## config.mk

```make
export PLATFORM = asap7
export DESIGN_NAME = lm96570_spi_mc
export DESIGN_NICKNAME = d
export VERILOG_FILES = /design/src/rtl/lm96570_spi_mc.sv
export SDC_FILE = /design/constraint.sdc
export NUM_CORES = 2
export LEC_CHECK = 0
export BUFFER_PORTS_ARGS = -buffer_cell BUFx2_ASAP7_75t_R
export CAP_MARGIN = 5
export CORE_AREA = 1 1 42.1 25.9
export CORNER = TC
export DETAILED_ROUTE_END_ITERATION = 10
export DIE_AREA = 0 0 43.1 26.9
export PLACE_DENSITY_LB_ADDON = 0.05
export SLEW_MARGIN = 20
export SYNTH_ARGS = -nofsm -noshare
export SYNTH_HDL_FRONTEND = slang
export SYNTH_SLANG_ARGS = --single-unit
```

## constraint.sdc

```tcl
# times in ps, capacitances in fF
create_clock -name clk -period 328 [get_ports clk]
set_input_delay 82 -clock clk [delete_from_list [all_inputs] [get_ports clk]]
set_output_delay 82 -clock clk [all_outputs]
set_load 5 [all_outputs]
```

## src/rtl/lm96570_spi_mc.sv

```systemverilog
// Parallel serial programming engine for a bank of LM96570 pulser chips:
// shared SCLK, per-device data/load-enable, simultaneous LSB-first readback.
module lm96570_spi_mc #(
    parameter int MAX_BITS = 70,
    parameter int NUM_DEV  = 4,
    parameter int CLK_DIV  = 4
) (
    input  logic                         clk,
    input  logic                         reset,
    input  logic                         start,
    input  logic [7:0]                   num_of_bits,
    input  logic [NUM_DEV-1:0]           dev_mask,
    input  logic [NUM_DEV*MAX_BITS-1:0]  din,
    output logic [NUM_DEV*MAX_BITS-1:0]  dout,
    output logic                         busy,
    output logic                         done,
    output logic                         spi_sclk,
    output logic [NUM_DEV-1:0]           spi_sle,
    output logic [NUM_DEV-1:0]           spi_sdi,
    input  logic [NUM_DEV-1:0]           spi_sdo,
    output logic [2:0]                   dbg_state
);

    localparam int IW = (MAX_BITS > 1) ? $clog2(MAX_BITS) : 1;
    localparam int CW = (CLK_DIV > 1) ? $clog2(CLK_DIV) : 1;
    localparam logic [CW-1:0] CNT_LAST = CW'(CLK_DIV - 1);
    localparam logic [7:0]    MAX_N8   = 8'(MAX_BITS);

    typedef enum logic [2:0] {
        S_IDLE = 3'd0,
        S_LOW  = 3'd1,
        S_HIGH = 3'd2,
        S_HOLD = 3'd3,
        S_FIN  = 3'd4
    } state_t;

    state_t                            r_state;
    logic [CW-1:0]                     r_cnt;
    logic [IW-1:0]                     r_idx;
    logic [IW:0]                       r_neff;
    logic [NUM_DEV-1:0]                r_mask;
    logic [NUM_DEV-1:0][MAX_BITS-1:0]  r_din;
    logic [NUM_DEV-1:0][MAX_BITS-1:0]  r_cap;
    logic [NUM_DEV-1:0][MAX_BITS-1:0]  r_dout;
    logic                              r_busy;
    logic                              r_done;
    logic                              r_sclk;
    logic [NUM_DEV-1:0]                r_sle;
    logic [NUM_DEV-1:0]                r_sdi;

    logic [NUM_DEV-1:0][MAX_BITS-1:0]  w_din_in;
    logic [NUM_DEV-1:0][MAX_BITS-1:0]  w_cap_next;
    logic [NUM_DEV-1:0]                w_first_sdi;
    logic [NUM_DEV-1:0]                w_next_sdi;
    logic [IW:0]                       w_neff_in;
    logic [IW-1:0]                     w_next_idx;
    logic                              w_cnt_done;
    logic                              w_last_bit;

    assign w_din_in   = din;
    assign w_neff_in  = (num_of_bits > MAX_N8) ? (IW+1)'(MAX_BITS) : (IW+1)'(num_of_bits);
    assign w_next_idx = r_idx + IW'(1);
    assign w_cnt_done = (r_cnt == CNT_LAST);
    assign w_last_bit = ({1'b0, r_idx} == (r_neff - (IW+1)'(1)));

    // Capture is gated by the latched mask so masked-off slices read back zero.
    for (genvar g = 0; g < NUM_DEV; g++) begin : g_dev
        assign w_first_sdi[g] = din[g*MAX_BITS] & dev_mask[g];
        assign w_next_sdi[g]  = r_din[g][w_next_idx] & r_mask[g];
        assign w_cap_next[g]  = r_cap[g] |
            ({{(MAX_BITS-1){1'b0}}, spi_sdo[g] & r_mask[g]} << r_idx);
    end

    always_ff @(posedge clk) begin
        if (reset) begin
            r_state <= S_IDLE;
            r_cnt   <= '0;
            r_idx   <= '0;
            r_neff  <= '0;
            r_mask  <= '0;
            r_din   <= '0;
            r_cap   <= '0;
            r_dout  <= '0;
            r_busy  <= 1'b0;
            r_done  <= 1'b0;
            r_sclk  <= 1'b0;
            r_sle   <= '0;
            r_sdi   <= '0;
        end else begin
            case (r_state)
                S_IDLE: begin
                    if (start) begin
                        r_din  <= w_din_in;
                        r_mask <= dev_mask;
                        r_neff <= w_neff_in;
                        r_idx  <= '0;
                        r_cnt  <= '0;
                        r_cap  <= '0;
                        if (w_neff_in == '0) begin
                            r_state <= S_FIN;
                            r_done  <= 1'b1;
                            r_dout  <= '0;
                        end else begin
                            r_state <= S_LOW;
                            r_busy  <= 1'b1;
                            r_sle   <= dev_mask;
                            r_sdi   <= w_first_sdi;
                        end
                    end
                end
                S_LOW: begin
                    if (w_cnt_done) begin
                        r_cnt   <= '0;
                        r_state <= S_HIGH;
                        r_sclk  <= 1'b1;
                    end else begin
                        r_cnt <= r_cnt + CW'(1);
                    end
                end
                S_HIGH: begin
                    if (w_cnt_done) begin
                        r_cnt  <= '0;
                        r_cap  <= w_cap_next;
                        r_sclk <= 1'b0;
                        if (w_last_bit) begin
                            r_state <= S_HOLD;
                            r_sdi   <= '0;
                        end else begin
                            r_state <= S_LOW;
                            r_idx   <= w_next_idx;
                            r_sdi   <= w_next_sdi;
                        end
                    end else begin
                        r_cnt <= r_cnt + CW'(1);
                    end
                end
                S_HOLD: begin
                    if (w_cnt_done) begin
                        r_cnt   <= '0;
                        r_state <= S_FIN;
                        r_sle   <= '0;
                        r_busy  <= 1'b0;
                        r_done  <= 1'b1;
                        r_dout  <= r_cap;
                    end else begin
                        r_cnt <= r_cnt + CW'(1);
                    end
                end
                S_FIN: begin
                    r_done  <= 1'b0;
                    r_state <= S_IDLE;
                end
                default: begin
                    r_state <= S_IDLE;
                end
            endcase
        end
    end

    assign dout      = r_dout;
    assign busy      = r_busy;
    assign done      = r_done;
    assign spi_sclk  = r_sclk;
    assign spi_sle   = r_sle;
    assign spi_sdi   = r_sdi;
    assign dbg_state = r_state;

endmodule

```

# Yosys cells after proc, flatten, opt, wreduce, memory -nomap -nowiden
# Index checks and enable logic that the tools add are counted.
[totals]
reg_bits = 875
in_bits = 299
output_inout_bits = 294
word_cells = 126
[op_classes]
add_sub_neg = 3
order_cmp = 2
eq_ne = 13
shift = 4
muxes = 48
n_bitwise = 16
reduce_logical = 18
[ops]
columns = ["cell", "count"]
rows = [
  ["$mux W280", 5],
  ["$pmux W280 S2", 2],
  ["$or A70 B70 Y70", 4],
  ["$shl A1 B7 Y70", 4],
  ["$bmux W1 S7", 4],
  ["$mux W4", 7],
  ["$reduce_and A4 Y1", 6],
  ["$mux W7", 3],
  ["$pmux W4 S2", 2],
  ["$mux W3", 5],
  ["$ne A2 B2 Y1 const B", 7],
  ["$pmux W7 S2", 1],
  ["$and A1 B1 Y1", 12],
  ["$pmux W3 S4", 1],
  ["$mux W1", 10],
  ["$eq A7 B8 Y1", 1],
  ["$gt A8 B7 Y1 const B", 1],
  ["$logic_not A8 Y1", 1],
  ["$lt A7 B8 Y1 const B", 1],
  ["$mux W8", 1],
  ["$reduce_bool A2 Y1", 4],
  ["$sub A8 B1 Y8 const B", 1],
  ["$add A7 B1 Y7 const B", 1],
  ["$eq A3 B2 Y1 const B", 2],
  ["13 further kinds", 18],
]

# Logic depth before layout (Yosys ltp)
[depth]
word_depth = 7
mapped_depth = 11
mapped_depth_nobuf = 7

# Worst setup path after synthesis
# Ideal clock, no wire load.
[synth_path]
kind = "in2reg"
start = "input port num_of_bits[7]"
end = "register r_dout (netlist bit dout[60])"
setup_ps = 17.2
arrival_time_ps = 347.9
t_required_ps = 310.8
slack_ps = -37.1
stages = 9
path_buffers = 3
cell_sequence = "OR5x1 OAI21x1 INVx1 OR3x1 BUFx3 BUFx4f BUFx4f OAI22x1 AND2x2"
[synth_via]
elab_chain_len = 5
[synth_lines]
columns = ["element", "line_no", "rtl"]
rows = [
  ["start: declaration", "11", "input logic [7:0] num_of_bits,"],
  ["$gt A8 B7 Y1", "61", "assign w_neff_in = (num_of_bits > MAX_N8) ? (IW+1)'(MAX_BITS) : (IW+1)'(num_of_bits);"],
  ["$mux W8 *", "61", ""],
  ["$logic_not A8 Y1 *", "99", "if (w_neff_in == '0) begin"],
  ["$ne A2 B2 Y1 (no line) *", "-", ""],
  ["$reduce_and A4 Y1 (no line) *", "-", ""],
  ["end signal: assignment", "144", "r_dout <= r_cap;"],
  ["end: declaration", "44", "logic [NUM_DEV-1:0][MAX_BITS-1:0] r_dout;"],
]
# Mark *: on every way between the ends. The rest lies on a longest branch, timed or not.
# A chain may end at the register's enable or synchronous reset.

# Final worst setup path
[layout_path]
start = "register r_state[1] (netlist: dbg_state[1])"
end = "register r_cap[85] (netlist name)"
[layout_via]
elab_chain_len = 3
elab_cells_between_ends = 7
classes_between = "eq/ne: 3; mux: 1; reduce/logical: 3"
[layout_lines]
columns = ["element", "line_no", "rtl"]
rows = [
  ["start: declaration", "37", "state_t r_state;"],
  ["start signal: assignment", "76", "r_state <= S_IDLE;"],
  ["start signal: assignment", "100", "r_state <= S_FIN;"],
  ["start signal: assignment", "104", "r_state <= S_LOW;"],
  ["$eq A3 B2 Y1 or $logic_not A3 Y1 (tied branches)", "90", "case (r_state)"],
  ["$ne A2 B2 Y1 (no line) or $reduce_bool A2 Y1 (tied branches)", "-", ""],
  ["$reduce_and A3 Y1 (no line)", "-", ""],
  ["end signal: assignment", "123", "r_cap <= w_cap_next;"],
  ["end: declaration", "43", "logic [NUM_DEV-1:0][MAX_BITS-1:0] r_cap;"],
]
# Several ways; a longest one is shown, not always the timed one.

==> results.md <==
* Detail Route Antenna Nets at 0
* DR vias at 39268
* CORE AREA at 0.00101 sq mm
* Unique masters post-synth at 38
* Fmax at 2.73 GHz
* Critical Path AT at 445 ps
* Critical Path RT at 407 ps
* Worst Hold Path Cells at 2
* Post-route clock skew at 11.9 ps
* Largest net degree at the start of global routing at 170
* Ant diodes at 0
* Final setup fails at 613
* Total die area at 0.00116 sq mm
* Max FO, Critical Path at 16
* Slack of the critical path at -37.7 ps
* IO Port Bufs at 592
* HP Start: dev_mask[0]
* First-pass GRT wire length at 20.8 mm
* Flop pwr share at 0.513
* Fin. max-slew vios at 0
* Mapped Cells at 3794
* Top Ports at 593
* P_sw at 1.66 mW
* Mean Syn Cell Area at 0.138 sq um
* Multi-input gate area at 220 sq um
* CTS HTree Levels at 2
* Root Buffer: BUFx8
* Sequential cell area at 255 sq um
* Row count at 91
* Placed Cells incl. Taps at 4545
* Layout Utilization at 0.643
* Failing checks: negative setup slack
* GRT Util Overall at 0.144
* Clock slew at reported path FFs at 24 ps
* CTS tree: done
* WL M4 at 1.56 mm
* R2R Path Start: dbg_state[1]
* CTS Buffer Depth at 3
* Worst Hold End: r_mask[0]
* # DRC at 0
* Worst-Skew Late Latency at 104 ps
* Pwr per Cell Area at 10200 mW/mm^2
* Area delta synth->final at 23.9%
* Ys flop type: DFFHQNx1
* Inserted Clock Buffers at 43
* Hold Fails Final Rpt at 0
* Layout Nets at 5050
* First drt pass iteration count at 5
* Run status: complete, but fails checks
* RSZ-0062 raised after global routing: true
* Clk sink count at 874
* Die Width at 43.1 um
* Routed WL at 14.7 mm
* Post-synth net total at 4093
* Yosys warns at 1
* HPWL after DPL at 9.94 mm
* Power Total at 6.64 mW
* Period utilization at 1.11
* Remaining global-route overflow at 0
* Max Cap Violations at 0
* Gp weighted congestion at 0.585
* Startpoint Class: register
* Routed WL per cell at 2.93 um
* Final min period at 366 ps
* Pre-CTS WS at -60.7 ps
* Pleak at 702 nW
* Sequential share of the synthesized area at 0.487
* Sw Share at 0.249
* Mapped cell area at 523 sq um
* Top Layer Used: M6
* Initial DRC count at 858
* M3 wire length at 6.46 mm
* Post-synthesis async set-or-reset flop share at 0
* Slew Limit Headroom at 0.149
* Critical Path End Type: register
* Clock power frac at 0.348
* Post-synthesis register bit count at 874
* FF-to-FF End: r_cap[85]
* Ratio of cells with drive above 1 in the final layout at 0.420
* Final cell count without fillers at 5014
* Vias/cell at 7.83
* Worst slew pin tran at 272 ps
* Critical path type: register to register
* WL M2 at 5.99 mm
* Initial core utilization at 0.519
* Peak supply drop at 6.05 mV
* Die height at 26.9 um
* Cell-internal power at 4.98 mW
* Worst Reg-to-Reg Cells at 9
* FF-to-FF setup slack at -38 ps
* Vias in the first global route at 34443
* Hold Crit Class: input port to register
* # fillers at 5125
* Comb power frac at 0.138
## kinds of logic after synthesis
kind of cell	Yosys count	synth area share
AO/OA/AOI/OAI	1088	0.260
AND/OR/NAND/NOR	915	0.155
buffers and inverters	905	0.0947
flip-flops	874	0.487
XOR/XNOR	12	0.00368
## Yosys cell counts (all sizes together), types with 6 or more instances
master / number / area share
AO32: 20 / 0.0045
OAI22: 282 / 0.079
AO221: 18 / 0.0050
INV: 605 / 0.051
BUF: 300 / 0.044
AND2: 330 / 0.055
NAND2: 129 / 0.022
AO21: 52 / 0.0087
OAI21: 6 / 0.0013
OR3: 172 / 0.029
OR4: 13 / 0.0025
OA211: 106 / 0.024
DFFHQN: 874 / 0.49
OA21: 215 / 0.042
AO22: 285 / 0.072
OR2: 10 / 0.0017
XNOR2: 9 / 0.0028
AOI21: 92 / 0.021
AND3: 34 / 0.0057
NOR2: 212 / 0.035
## sequential cells by signal (all words and copies together), names as in the netlist
register,flops
busy,1
dbg_state,3
done,1
dout,280
r_cap,280
r_cnt,2
r_din,280
r_idx,7
r_mask,4
r_neff,7
spi_sclk,1
spi_sdi,4
spi_sle,4
## stage by stage
| stage | hold WS, ps | TNS (ps) | area (sq um) |
|---|---|---|---|
| after floorplan | 53.2 | -5080 | 526 |
| after global placement | 55.6 | -18062 | 578 |
| after detailed placement | 55.8 | -18980 | 578 |
| after CTS | 0.0815 | -6144 | 640 |
| after global routing | 0.840 | -15092 | 648 |
| final | 5.78 | -11867 | 648 |
## cells in the final DEF (no fill, tap or decap), drive strengths merged, types with 92 or more instances in the layout
cell type,n
BUF,1283
NAND2,129
OR3,172
OAI22,282
OA211,106
NOR2,212
AND2,331
AO22,285
INV,611
AOI21,92
OA21,215
DFFHQN,874
## layer usage
layer  GRT usage  vias up
M1             -    14548
M2         0.366    21581
M3         0.266     2554
M4        0.0384      583
M5        0.0402        2
M6             0        0
M7             0        -
## critical path, stage by stage (launching register included)
cell      delay [ps]
DFFHQNx1          62
BUFx3             28
NAND2x2           11
AOI211x1          24
BUFx3             27
OR4x1             49
OR3x2             53
BUFx6f            30
OR3x1             36
AOI21x1           13
## worst max-delay path by stage
stage                   start  slack (ps)  cells past startpoint    endpoint
2_1_floorplan  num_of_bits[1]         -18                      9   dout[128]
3_3_place_gp   num_of_bits[1]         -57                      9   dout[139]
3_5_place_dp   num_of_bits[1]         -61                      9   dout[139]
4_1_cts              r_idx[1]         -27                      8  spi_sdi[2]
5_1_grt          dbg_state[1]         -41                      9   r_cap[85]
6_report         dbg_state[1]         -38                      9   r_cap[85]
## area by class of cell
class                      count  area share
timing repair buffer        1211       0.185
tap                          228      0.0103
multi-input combinational   2016       0.340
sequential                   874       0.393
clock buffer                  72      0.0285
clock inverter                 8     0.00214
inverter                     605      0.0411
## power groups by stage
stage                     clock (mW)  sequential, mW  combinational [mW]
final                           2.31            3.41               0.918
after global routing            2.40            3.41               0.952
after global placement             0            3.53               0.766
after floorplan                    0            3.52               0.565
after CTS                       2.32            3.42               0.882
after detailed placement           0            3.53               0.766
## what timing repair did
item | 4_1_cts | 5_1_grt
resized for setup | 261 | 117
cloned | 44 | 22
hold buffers | 278 | 2
pin swaps | 61 | 138
hold endpoints to repair | 278 | 2
setup buffers | 41 | 16
setup endpoints to repair | 462 | 573
Power figures use the tool's default switching activity.
